File: config.mk
export PLATFORM = asap7
export DESIGN_NAME = tblink_rpc_ep
export DESIGN_NICKNAME = d
export VERILOG_FILES = /design/src/rtl/tblink_rpc_ep_pkg.sv /design/src/rtl/tblink_rpc_ep_pkt_trk.sv /design/src/rtl/tblink_rpc_ep.sv
export SDC_FILE = /design/constraint.sdc
export NUM_CORES = 1
export LEC_CHECK = 0
export BUFFER_PORTS_ARGS = -buffer_cell BUFx2_ASAP7_75t_R
export CAP_MARGIN = 15
export CORE_UTILIZATION = 51
export CORNER = BC
export CTS_BUF_LIST = BUFx8_ASAP7_75t_R BUFx16f_ASAP7_75t_R
export CTS_CLUSTER_SIZE = 8
export DETAILED_ROUTE_END_ITERATION = 10
export PLACE_DENSITY = 0.86
export SYNTH_ARGS = -nofsm -noshare
export SYNTH_HDL_FRONTEND = slang
export SYNTH_HIERARCHICAL = 1
export SYNTH_MINIMUM_KEEP_SIZE = 0
export SYNTH_SLANG_ARGS = --single-unit
File: constraint.sdc
# times in ps, capacitances in fF
create_clock -name uclock -period 280 [get_ports uclock]
set_clock_uncertainty 5 [all_clocks]
set_input_delay 14 -clock uclock [delete_from_list [all_inputs] [get_ports uclock]]
set_output_delay 14 -clock uclock [all_outputs]
set_load 10 [all_outputs]
File: src/rtl/tblink_rpc_ep_pkg.sv
// Shared types and constants for the tblink RPC network endpoint.
// Optional feature macro: TBLINK_RPC_EP_BCAST_EN (broadcast delivery of address 8'hFF).
package tblink_rpc_ep_pkg;

    localparam int unsigned HDR_DST_OFS = 0;
    localparam int unsigned HDR_LEN_OFS = 1;
    localparam logic [7:0]  BCAST_ADDR  = 8'hFF;

    localparam int OUT_TIP = 0;
    localparam int OUT_NET = 1;

    // Header states are numbered by the byte offset they expect next.
    typedef enum logic [1:0] {
        HDR_DST = 2'(HDR_DST_OFS),
        HDR_LEN = 2'(HDR_LEN_OFS),
        PAYLOAD = 2'd2
    } trk_state_e;

    typedef enum logic [1:0] {
        OWN_NONE = 2'd0,
        OWN_NET  = 2'd1,
        OWN_TIP  = 2'd2
    } neto_owner_e;

endpackage

File: src/rtl/tblink_rpc_ep_pkt_trk.sv
// Packet boundary tracker for one byte stream: flags the first byte and the last byte.
// state   | meaning
// HDR_DST | next byte is the destination address (start of packet)
// HDR_LEN | next byte is the payload length
// PAYLOAD | payload bytes remain; cnt_q holds how many
module tblink_rpc_ep_pkt_trk
    import tblink_rpc_ep_pkg::*;
(
    input  logic       uclock,
    input  logic       reset,
    input  logic       xfer,
    input  logic [7:0] dat,
    output logic       sop,
    output logic       eop
);

    trk_state_e state_q, state_d;
    logic [7:0] cnt_q, cnt_d;

    always_ff @(posedge uclock or negedge reset) begin
        if (!reset) begin
            state_q <= HDR_DST;
            cnt_q   <= '0;
        end else begin
            state_q <= state_d;
            cnt_q   <= cnt_d;
        end
    end

    always_comb begin
        state_d = state_q;
        cnt_d   = cnt_q;
        eop     = 1'b0;
        case (state_q)
            HDR_DST: begin
                if (xfer) state_d = HDR_LEN;
            end
            HDR_LEN: begin
                eop = (dat == 8'd0);
                if (xfer) begin
                    cnt_d   = dat;
                    state_d = (dat == 8'd0) ? HDR_DST : PAYLOAD;
                end
            end
            PAYLOAD: begin
                eop = (cnt_q == 8'd1);
                if (xfer) begin
                    cnt_d = cnt_q - 8'd1;
                    if (cnt_q == 8'd1) state_d = HDR_DST;
                end
            end
            default: state_d = HDR_DST;
        endcase
    end

    assign sop = (state_q == HDR_DST);

endmodule

File: src/rtl/tblink_rpc_ep.sv
// tblink RPC endpoint: routes ingress packets to the local TIP or onward, merges TIP traffic onto the network.
// Optional feature macro: TBLINK_RPC_EP_BCAST_EN (address 8'hFF goes to both the TIP and the network).
module tblink_rpc_ep
    import tblink_rpc_ep_pkg::*;
#(
    parameter logic [7:0] ADDR = 8'h00
) (
    input  logic       uclock,
    input  logic       reset,
    input  logic       hreq_i,
    output logic       hreq_o,
    input  logic [7:0] neti_dat,
    input  logic       neti_valid,
    output logic       neti_ready,
    output logic [7:0] neto_dat,
    output logic       neto_valid,
    input  logic       neto_ready,
    output logic [7:0] tipo_dat,
    output logic       tipo_valid,
    input  logic       tipo_ready,
    input  logic [7:0] tipi_dat,
    input  logic       tipi_valid,
    output logic       tipi_ready
);

    logic [1:0][1:0][7:0] mem_q;
    logic [1:0]           rd_q;
    logic [1:0][1:0]      cnt_q;
    logic [1:0]           wr, pop, space;
    logic [1:0][7:0]      wr_dat;

    neto_owner_e owner_q, owner_d;
    logic        prio_tip_q, prio_tip_d;
    logic        rt_tip_q, rt_net_q;
    logic        rdy_en_q, stall_q, stall;
    logic        n_sop, n_eop, t_sop, t_eop, n_xfer, t_xfer;
    logic        hit_tip, hit_net, route_tip, route_net;
    logic        net_req, tip_req, new_net, new_tip;

    tblink_rpc_ep_pkt_trk u_trk_neti (
        .uclock (uclock),
        .reset  (reset),
        .xfer   (n_xfer),
        .dat    (neti_dat),
        .sop    (n_sop),
        .eop    (n_eop)
    );

    tblink_rpc_ep_pkt_trk u_trk_tipi (
        .uclock (uclock),
        .reset  (reset),
        .xfer   (t_xfer),
        .dat    (tipi_dat),
        .sop    (t_sop),
        .eop    (t_eop)
    );

    // Two-entry output buffers; ready upstream is simply "not full" to keep paths short.
    always_ff @(posedge uclock or negedge reset) begin
        if (!reset) begin
            mem_q <= '0;
            rd_q  <= '0;
            cnt_q <= '0;
        end else begin
            for (int i = 0; i < 2; i++) begin
                if (wr[i]) mem_q[i][rd_q[i] ^ cnt_q[i][0]] <= wr_dat[i];
                if (pop[i]) rd_q[i] <= ~rd_q[i];
                cnt_q[i] <= cnt_q[i] + {1'b0, wr[i]} - {1'b0, pop[i]};
            end
        end
    end

    assign space[OUT_TIP] = (cnt_q[OUT_TIP] != 2'd2);
    assign space[OUT_NET] = (cnt_q[OUT_NET] != 2'd2);
    assign tipo_valid     = (cnt_q[OUT_TIP] != 2'd0);
    assign neto_valid     = (cnt_q[OUT_NET] != 2'd0);
    assign tipo_dat       = mem_q[OUT_TIP][rd_q[OUT_TIP]];
    assign neto_dat       = mem_q[OUT_NET][rd_q[OUT_NET]];
    assign pop[OUT_TIP]   = tipo_valid & tipo_ready;
    assign pop[OUT_NET]   = neto_valid & neto_ready;
    assign stall          = tipo_valid & ~tipo_ready;

    always_comb begin
`ifdef TBLINK_RPC_EP_BCAST_EN
        hit_tip = (neti_dat == ADDR) || (neti_dat == BCAST_ADDR);
        hit_net = (neti_dat != ADDR) || (neti_dat == BCAST_ADDR);
`else
        hit_tip = (neti_dat == ADDR);
        hit_net = !hit_tip;
`endif
        route_tip = n_sop ? hit_tip : rt_tip_q;
        route_net = n_sop ? hit_net : rt_net_q;

        // neto is granted per packet; a tipi packet that lost once wins the next boundary.
        net_req = neti_valid && n_sop && hit_net;
        tip_req = tipi_valid && t_sop && !hreq_i;
        new_net = (owner_q == OWN_NONE) && net_req && !(tip_req && prio_tip_q);
        new_tip = (owner_q == OWN_NONE) && tip_req && !new_net;

        neti_ready = rdy_en_q && (!route_tip || space[OUT_TIP])
                     && (!route_net || (((owner_q == OWN_NET) || new_net) && space[OUT_NET]));
        tipi_ready = rdy_en_q && space[OUT_NET] && ((owner_q == OWN_TIP) || new_tip);

        n_xfer = neti_valid && neti_ready;
        t_xfer = tipi_valid && tipi_ready;

        wr[OUT_TIP]     = n_xfer && route_tip;
        wr[OUT_NET]     = (n_xfer && route_net) || t_xfer;
        wr_dat[OUT_TIP] = neti_dat;
        wr_dat[OUT_NET] = t_xfer ? tipi_dat : neti_dat;

        owner_d    = owner_q;
        prio_tip_d = prio_tip_q;
        if ((n_xfer && route_net && n_eop) || (t_xfer && t_eop)) begin
            owner_d = OWN_NONE;
        end else if (n_xfer && new_net) begin
            owner_d = OWN_NET;
        end else if (t_xfer && new_tip) begin
            owner_d = OWN_TIP;
        end
        if (n_xfer && new_net && tip_req) begin
            prio_tip_d = 1'b1;
        end else if (t_xfer && new_tip) begin
            prio_tip_d = 1'b0;
        end
    end

    always_ff @(posedge uclock or negedge reset) begin
        if (!reset) begin
            owner_q    <= OWN_NONE;
            prio_tip_q <= 1'b0;
            rt_tip_q   <= 1'b0;
            rt_net_q   <= 1'b0;
            rdy_en_q   <= 1'b0;
            stall_q    <= 1'b0;
            hreq_o     <= 1'b0;
        end else begin
            owner_q    <= owner_d;
            prio_tip_q <= prio_tip_d;
            rdy_en_q   <= 1'b1;
            stall_q    <= stall;
            hreq_o     <= hreq_i | (stall & stall_q);
            if (n_xfer && n_sop) begin
                rt_tip_q <= hit_tip;
                rt_net_q <= hit_net;
            end
        end
    end

endmodule

==> results of run 1 <==
==> area by class of cell <==
class | count | area [um^2] | area share
Tap cell | 78 | 2.27 | 0.0323
Sequential cell | 66 | 25.0 | 0.355
Inverter | 54 | 2.39 | 0.0340
Multi-Input combinational cell | 267 | 29.3 | 0.417
Clock buffer | 10 | 1.75 | 0.0249
Clock inverter | 6 | 0.496 | 0.00704
Tie cell | 67 | 2.93 | 0.0416
Timing Repair Buffer | 82 | 6.18 | 0.0878
==> cells in the mapped netlist, drive strengths merged, types with 2 or more instances <==
cell type / n
INV: 54
OA211: 11
BUF: 21
AO21: 28
DFFASRHQN: 66
TIEHI: 3
OA22: 2
OR5: 2
AOI21: 5
XOR2: 5
OA21: 25
AND5: 2
OAI22: 18
AO32: 10
AND3: 6
OR3: 8
NAND2: 37
AOI22: 15
OAI21: 10
XNOR2: 9
AO221: 2
OR4: 6
AO22: 6
NOR2: 21
AND2: 19
AND4: 15
==> routing by layer <==
metal / global-route usage / share of wire
M7: 0 / 0
M3: 0.187 / 0.52
M5: 0.0340 / 0.037
M6: 0 / 0
M2: 0.198 / 0.33
M4: 0.0239 / 0.10
==> repair_timing <==
item / in CTS / in global routing
resized for setup: 0 / 0
hold endpoints to repair: 41 / 0
endpoints found under the setup margin: 0 / 0
hold buffers: 29 / 0
==> metrics by stage <==
stage                     hold slack [ps]  utilization  total power [W]
final                               0.170        0.625          0.00148
after global routing                 1.03        0.625          0.00152
after CTS                           0.567        0.625          0.00148
after detailed placement             25.1        0.587          0.00116
after global placement               25.0        0.587          0.00115
after floorplan                     -7.90            -          0.00106
==> placed cells by master (no fill, tap or decap), types with 2 or more instances in the layout <==
| cell type | instances |
|---|---|
| BUFx2 | 72 |
| TIEHIx1 | 67 |
| DFFASRHQNx1 | 66 |
| INVx1 | 52 |
| NAND2x1 | 36 |
| AO21x1 | 27 |
| OA21x2 | 25 |
| NOR2x1 | 20 |
| AND2x2 | 18 |
| OAI22x1 | 18 |
| AOI22x1 | 15 |
| AND4x1 | 11 |
| OA211x2 | 11 |
| OAI21x1 | 10 |
| BUFx8 | 10 |
| AO32x1 | 10 |
| XNOR2x2 | 9 |
| BUFx3 | 9 |
| OR3x1 | 7 |
| AND3x1 | 6 |
| AOI21x1 | 5 |
| XOR2x2 | 5 |
| AO22x1 | 5 |
| OR4x1 | 4 |
| AND4x2 | 4 |
| INVx2 | 3 |
| OR4x2 | 2 |
| AO221x1 | 2 |
| INVx3 | 2 |
| INVx5 | 2 |
| AND5x1 | 2 |
| OR5x1 | 2 |
| OA22x2 | 2 |
==> path summary, 6_finish.rpt <==
path	depth (start not counted)	end	slack, ps
worst max-delay path	9	mem_q[30]	17
worst min-delay path	2	rd_q[1]	0.2
worst max register to register	9	mem_q[30]	17
worst min register to register	1	mem_q[25]	35
max in group asynchronous	2	u_trk_tipi/cnt_q[2]	220
min in group uclock	4	u_trk_neti/cnt_q[2]	2
==> power by group through the flow <==
stage	Sequential [W]	Clock [W]	Combinational, W
after floorplan	0.000486	0	0.000577
after global placement	0.000496	0	0.000652
after detailed placement	0.000498	0	0.000660
after CTS	0.000491	0.000321	0.000669
after global routing	0.000496	0.000334	0.000692
final	0.000491	0.000321	0.000671
==> critical path, stage by stage, from the launching register on <==
cell	delay (ps)
DFFASRHQNx1	43
AND2x2	25
INVx1	15
OR3x2	30
OA211x2	28
OA211x2	38
BUFx3	25
AOI22x1	15
BUFx2	19
OAI22x1	10
==> registers in the layout (all words and copies together) (netlist names) <==
register / cells
u_trk_tipi/cnt_q: 8
hreq_o: 1
mem_q: 32
rd_q: 2
stall_q: 1
prio_tip_q: 1
u_trk_neti/cnt_q: 8
rt_tip_q: 1
cnt_q: 4
owner_q: 2
u_trk_neti/state_q: 2
u_trk_tipi/state_q: 2
rdy_en_q: 1
rt_net_q: 1
==> kinds of logic after synthesis <==
logic type,after synthesis,synth area share
compound gates,135,0.272
xor+xnor,14,0.0382
buf+inv,75,0.0745
flops,66,0.426
other cells,3,0.00223
simple gates,118,0.187
==> metrics.txt, run 1 <==
Hold Violations, Final=0; GP Congestion=0.567; sequential element share of the synthesized area=0.426; area of the die=162 um^2; ratio of cells with drive above 1 in the final layout=0.333; Post-CTS Setup Bufs=0; status=finished, final reports clean; Final setup viols=0; fraction of registers with async set/reset=1.00; Setup WS post-layout=16.7 ps; routed wl M3=620 um; via/cell ratio=7.03; placed inst area=66.0 um^2; post-DP HPWL=855 um; DRT Wirelength=1.18 mm; root cell of the clock tree=BUFx8; Reg power frac=0.331; RSZ-0062 raised after global routing=no; Worst-Margin Slew=186 ps; Peak Freq=3800 MHz; top_reg_cell synth=DFFASRHQNx1; TritonRoute pass-1 iters=4; Arrival @ worst endpoint=292 ps; CTS clock-pin slew for the worst setup and hold paths=12 ps; Non-Filler Instances=630; CTS tree=built; Pleak=41.4 nW; Crit Path Class=register to register; via count=4430; post-route cell area=70.4 um^2; Setup TNS=0 ps; maximum net fanout on the critical path=8; Post-Synthesis Mean Instance Area=0.143 um^2; die width=12.7 um; Synth Instances=411; worst min path class=input pin to asynchronous set/reset pin; Clock power frac=0.217; top cells by area, synth=DFFASRHQNx1, NAND2x1, OAI22x1; area leader, netlist=DFFASRHQNx1; Power Density=21100 mW/mm^2; Slew Viols, Final=0; Core ar.=113 um^2; Residual DRC=0; Combinational Power Share=0.452; # IOs=44; Yosys top cell area share=0.426; fin nets=570; post-DR wirelength/cell=1.88 um; Initial Util=0.522; Skew-Pair Late Insertion Delay=41 ps; TritonCTS buffer count=9; global-route wire length before repair=1.91 mm; DP Cell Count=585; clk sinks=66; number of synthesized register bits=66; # Max-Cap Violations=0; cell area after synthesis=58.7 um^2; worst r2r src=u_trk_neti/state_q[0]; Final ANT Viol Nets=0; wire length on M2=396 um; die height=12.7 um; H-tree depth=3; crit path launch=u_trk_neti/state_q[0]; routed length on M4=122 um; # diodes=0; Sw Pwr=0.000623 W; CP endpoint kind=register; Peak VDD IR=0.00781 V; Period Utilization, post-route=0.940; Area Overhead vs Synth=19.8%; PortBufs=43; Max-slew headroom=0.418; Congestion Overflow GR=0; switching part of the total=0.420; Unique masters post-synth=40; post-route minimum period=263 ps; FILL cells=549; crit start category=register; Ys Warns=34; DP Worst Slack=32.0 ps; largest net degree at the start of global routing=67; initial detailed-routing violation count=130; Overall Global Routing Usage=0.0905; vias in the first global route=3966; Pint=0.000860 W; Worst EP required=308 ps; Rows=39; clk buf depth=2
(Power assumes the default switching activity.)
==> inputs of run 2 (changes only) <==
Settings changed: GPL_TIMING_DRIVEN set to 0.
==> metrics.txt, run 2 (synthesis gave the netlist of run 1 again) <==
Stages on worst setup path=11; GP Congestion=0.558; Period Utilization, post-route=0.990; post-DR wirelength/cell=1.82 um; Core ar.=113 um^2; via/cell ratio=6.94; Power Density=21200 mW/mm^2; Max stage delay cell, worst path=DFFASRHQNx1; global-route wire length before repair=1.92 mm; status=finished, final reports clean; root cell of the clock tree=BUFx8; Largest regs=mem_q (32), u_trk_neti/cnt_q (8), u_trk_tipi/cnt_q (8); Worst-Margin Slew=219 ps; CP dominant cell by count=BUFx6f; TritonCTS buffer count=9; Hold Violations, Final=0; largest reg by FF count=mem_q; die height=12.7 um; r2r setup slk=3 ps; Largest register FFs=32; # Max-Cap Violations=0; vias in the first global route=4105; CP max stage delay=45 ps; Skew-Pair Late Insertion Delay=41 ps; CP endpoint kind=register; fin nets=578; Overall Global Routing Usage=0.0900; Peak VDD IR=0.00811 V; CTS tree=built; Rows=39; PortBufs=43; worst hold start=tipo_ready; Worst EP required=300 ps; Critical path buffers and inverters=4; worst min path class=input pin to register; clk sinks=66; Peak Freq=3610 MHz; Max-slew headroom=0.315; crit start category=register; Pleak=42.8 nW; post-route cell area=71.8 um^2; area of the die=162 um^2; Congestion Overflow GR=0; Slew Viols, Final=0; initial detailed-routing violation count=132; Setup TNS=0 ps; Residual DRC=0; worst r2r src=u_trk_neti/state_q[0]; critical-path cell list=BUFx6f -> AND2x2 -> BUFx3 -> OA21x2 -> AO21x2 -> AOI21x1 -> BUFx6f -> BUFx6f -> AND2x2 -> OA21x2 -> OAI22x1; Arrival @ worst endpoint=297 ps; ratio of cells with drive above 1 in the final layout=0.341; post-DP HPWL=854 um; most frequent cells in the layout=BUFx2, TIEHIx1, DFFASRHQNx1; DRT Wirelength=1.16 mm; crit-path leading delay family=compound AO/OA/AOI/OAI gates; Final setup viols=0; placed inst area=67.3 um^2; R2R depth=11; H-tree depth=3; Crit Path Class=register to register; via count=4430; post-route minimum period=277 ps; RSZ-0062 raised after global routing=yes; Area Overhead vs Synth=22.2%; RR Endpoint=u_trk_tipi/cnt_q[2]; Initial Util=0.522; Setup crit end=u_trk_tipi/cnt_q[2]; crit path launch=u_trk_neti/state_q[0]; # IOs=44; clk buf depth=2; most common cell after layout, fill and taps aside=BUFx2; TritonRoute pass-1 iters=4; Final ANT Viol Nets=0; die width=12.7 um; CTS clock-pin slew for the worst setup and hold paths=11 ps; largest net degree at the start of global routing=67; # diodes=0; maximum net fanout on the critical path=10
## run 2: changes by cell type in the layout (fill, tap and decap cells not counted), sizes merged
| cell | change |
|---|---|
| BUF | +11 |
| INV | -3 |
## run 2: power by group
group / switching [W] / internal (W) / total [W] / leakage [nW]
logic: 0.000421 / 0.000274 / 0.000695 / 32.8
clock network: 0.000130 / 0.000212 / 0.000342 / 2.06
registers: 0.0000610 / 0.000426 / 0.000487 / 8.03
## run 2: worst min-delay path by stage
stage	endpoint	slack, ps	cells past startpoint
floorplan	cnt_q[0]	-8	0
global placement	hreq_o	25	2
detailed placement	hreq_o	25	2
CTS	mem_q[30]	0.6	4
global route	mem_q[0]	2	3
finish	cnt_q[1]	1	4
## run 2: timing repair
| item | 4_1_cts | 5_1_grt |
|---|---|---|
| hold buffers | 23 | 0 |
| hold endpoints to repair | 41 | 0 |
| resized for setup | 2 | 1 |
| setup endpoints to repair | 40 | 24 |
| setup buffers | 3 | 1 |
## run 2: metal layers
metal  GRT usage  wire length, um  vias up
M1             -                -     1663
M5        0.0219               22        0
M6             0                0        0
M7             0                0        -
M2         0.199              389     2424
M3         0.192              623      309
M4        0.0269              127       34
## run 2: layout make-up
cell class                 count  area, um^2
inverter                      54        2.41
timing repair buffer          70        5.16
buffer                        20        2.19
tie                           67        2.93
multi-input combinational    267        29.3
clock inverter                 3       0.160
clock buffer                  13        2.27
sequential                    66        25.0
fill                         561        40.8
tap                           78        2.27
## run 2: worst reg2reg max path, stage by stage (launching register included)
cell and delay, ps:
DFFASRHQNx1 45, BUFx6f 19, AND2x2 16, BUFx3 18, OA21x2 24, AO21x2 23, AOI21x1 12, BUFx6f 20
BUFx6f 25, AND2x2 28, OA21x2 19, OAI22x1 10
## run 2: metrics by stage
stage | util | total power, W | setup slack (ps) | std cells | hold WS (ps)
after global routing | 0.637 | 0.00157 | -1.19 | 638 | 1.94
after global placement | 0.598 | 0.00116 | -13.9 | 596 | 25.0
after floorplan | - | 0.00106 | 0.284 | 475 | -7.90
final | 0.637 | 0.00152 | 2.85 | 638 | 1.37
after CTS | 0.636 | 0.00152 | 0.839 | 637 | 0.586
after detailed placement | 0.598 | 0.00117 | -17.4 | 596 | 25.5
==> inputs of run 3 (changes only) <==
==> constraint.sdc (replaced) <==
# times in ps, capacitances in fF
create_clock -name uclock -period 280 [get_ports uclock]
set_clock_uncertainty 5 [all_clocks]
set_input_delay 0 -clock uclock [delete_from_list [all_inputs] [get_ports uclock]]
set_output_delay 0 -clock uclock [all_outputs]
set_load 10 [all_outputs]
==> metrics.txt, run 3 (synthesis gave the netlist of run 1 again) <==
M4 Use GR=0.0286; CTS tree=built; Peak VDD IR=0.00811 V; Power Density=20800 mW/mm^2; Hold Violations, Final=1; most frequent cells in the layout=BUFx2, TIEHIx1, DFFASRHQNx1; M2 Usage GRT=0.208; post-DR wirelength/cell=1.83 um; Pleak=44.2 nW; DP Cell Count=596; Worst-Margin Slew=222 ps; worst min path class=input pin to asynchronous set/reset pin; TritonRoute pass-1 iters=4; clk sinks=66; DP Worst Slack=-17.4 ps; DRT Wirelength=1.22 mm; failing checks=negative hold slack; R2R depth=11; Residual DRC=0; Final ANT Viol Nets=0; root cell of the clock tree=BUFx8; TritonCTS buffer count=9; via count=4620; routed length on M4=138 um; Setup TNS=0 ps; Largest register FFs=32; Arrival @ worst endpoint=308 ps; ratio of cells with drive above 1 in the final layout=0.375; CP endpoint kind=register; wire length on M2=408 um; routed wl M3=653 um; die height=12.7 um; Final setup viols=0; most common cell after layout, fill and taps aside=BUFx2; Worst EP required=310 ps; Congestion Overflow GR=0; Slew Viols, Final=0; largest net degree at the start of global routing=67; Peak Freq=3600 MHz; clk buf depth=2; fin nets=608; Overall Global Routing Usage=0.0940; Period Utilization, post-route=0.993; Core ar.=113 um^2; Setup WS post-layout=2.01 ps; CTS clock-pin slew for the worst setup and hold paths=11 ps; Skew-Pair Late Insertion Delay=41 ps; Non-Filler Instances=668; via/cell ratio=6.92; worst hold slack=-0.764 ps; area of the die=162 um^2; Largest regs=mem_q (32), u_trk_neti/cnt_q (8), u_trk_tipi/cnt_q (8); Most Crowded Layer GR=M2; GRT M3 Usage=0.200; post-DP HPWL=854 um; Util after Layout=0.657; # diodes=0; # Max-Cap Violations=0; PortBufs=43; post-route minimum period=278 ps; # IOs=44; crit start category=register; largest reg by FF count=mem_q; Rows=39; status=complete, but fails checks; RSZ-0062 raised after global routing=yes; maximum net fanout on the critical path=10; global-route wire length before repair=2.00 mm; Initial Util=0.522; Area Overhead vs Synth=25.9%; Crit Path Class=register to register; GP Congestion=0.558; die width=12.7 um; vias in the first global route=4255; initial detailed-routing violation count=161; FILL cells=543; Max-slew headroom=0.307; H-tree depth=3
[run 3: worst max-delay path, cell delays in order (launching register included)]
cell and delay, ps:
DFFASRHQNx1 45, BUFx6f 20, AND2x2 16, BUFx3 18, OA21x2 20, AO21x2 24
AOI21x1 14, BUFx6f 20, BUFx6f 19, NAND2x1 14, OR3x1 23, OA211x2 27
[run 3: stage by stage]
stage,instance area (um^2),hold slack [ps],power (W)
floorplan,61.9,-21.9,0.00106
global placement,67.3,11.0,0.00116
detailed placement,67.3,11.5,0.00117
CTS,73.8,0.386,0.00153
global route,73.9,0.569,0.00158
finish,73.9,-0.764,0.00154
[run 3: final timing paths]
kind                                        from             endpoint  slack [ps]
min reg2reg                            mem_q[27]            mem_q[27]          34
max reg2reg                u_trk_neti/state_q[0]  u_trk_tipi/cnt_q[0]           2
max                        u_trk_neti/state_q[0]  u_trk_tipi/cnt_q[0]           2
max in group asynchronous                  reset             rt_net_q         227
min in group uclock                       hreq_i           prio_tip_q           1
min                                        reset             cnt_q[2]        -0.8
[run 3: cell type report]
type	instances	area, um^2	share of cell area
flip-flops and latches	66	25.0	0.338
inverters	54	2.41	0.0325
plain buffers	20	2.19	0.0296
clock inverters	3	0.160	0.00217
clock buffers	13	2.27	0.0308
tie cells	67	2.93	0.0396
well taps	78	2.27	0.0308
multi-input cells	267	29.3	0.397
repair buffers	100	7.35	0.0994
[run 3: timing repair]
action / in CTS / in global routing
setup buffers: 3 / 1
gates resized for setup: 2 / 1
endpoints found under the setup margin: 39 / 23
endpoints found under the hold margin: 56 / 0
hold buffers: 53 / 0
[run 3: metal layers]
metal / up-vias / share of wire
M1: 1723 / -
M2: 2506 / 0.33
M3: 354 / 0.53
M4: 37 / 0.11
M5: 0 / 0.019
M6: 0 / 0
M7: - / 0
[run 3: power by group]
part,total [W],internal (W),switching [W]
logic,0.000707,0.000283,0.000424
registers,0.000487,0.000426,0.0000609
clock network,0.000343,0.000212,0.000131
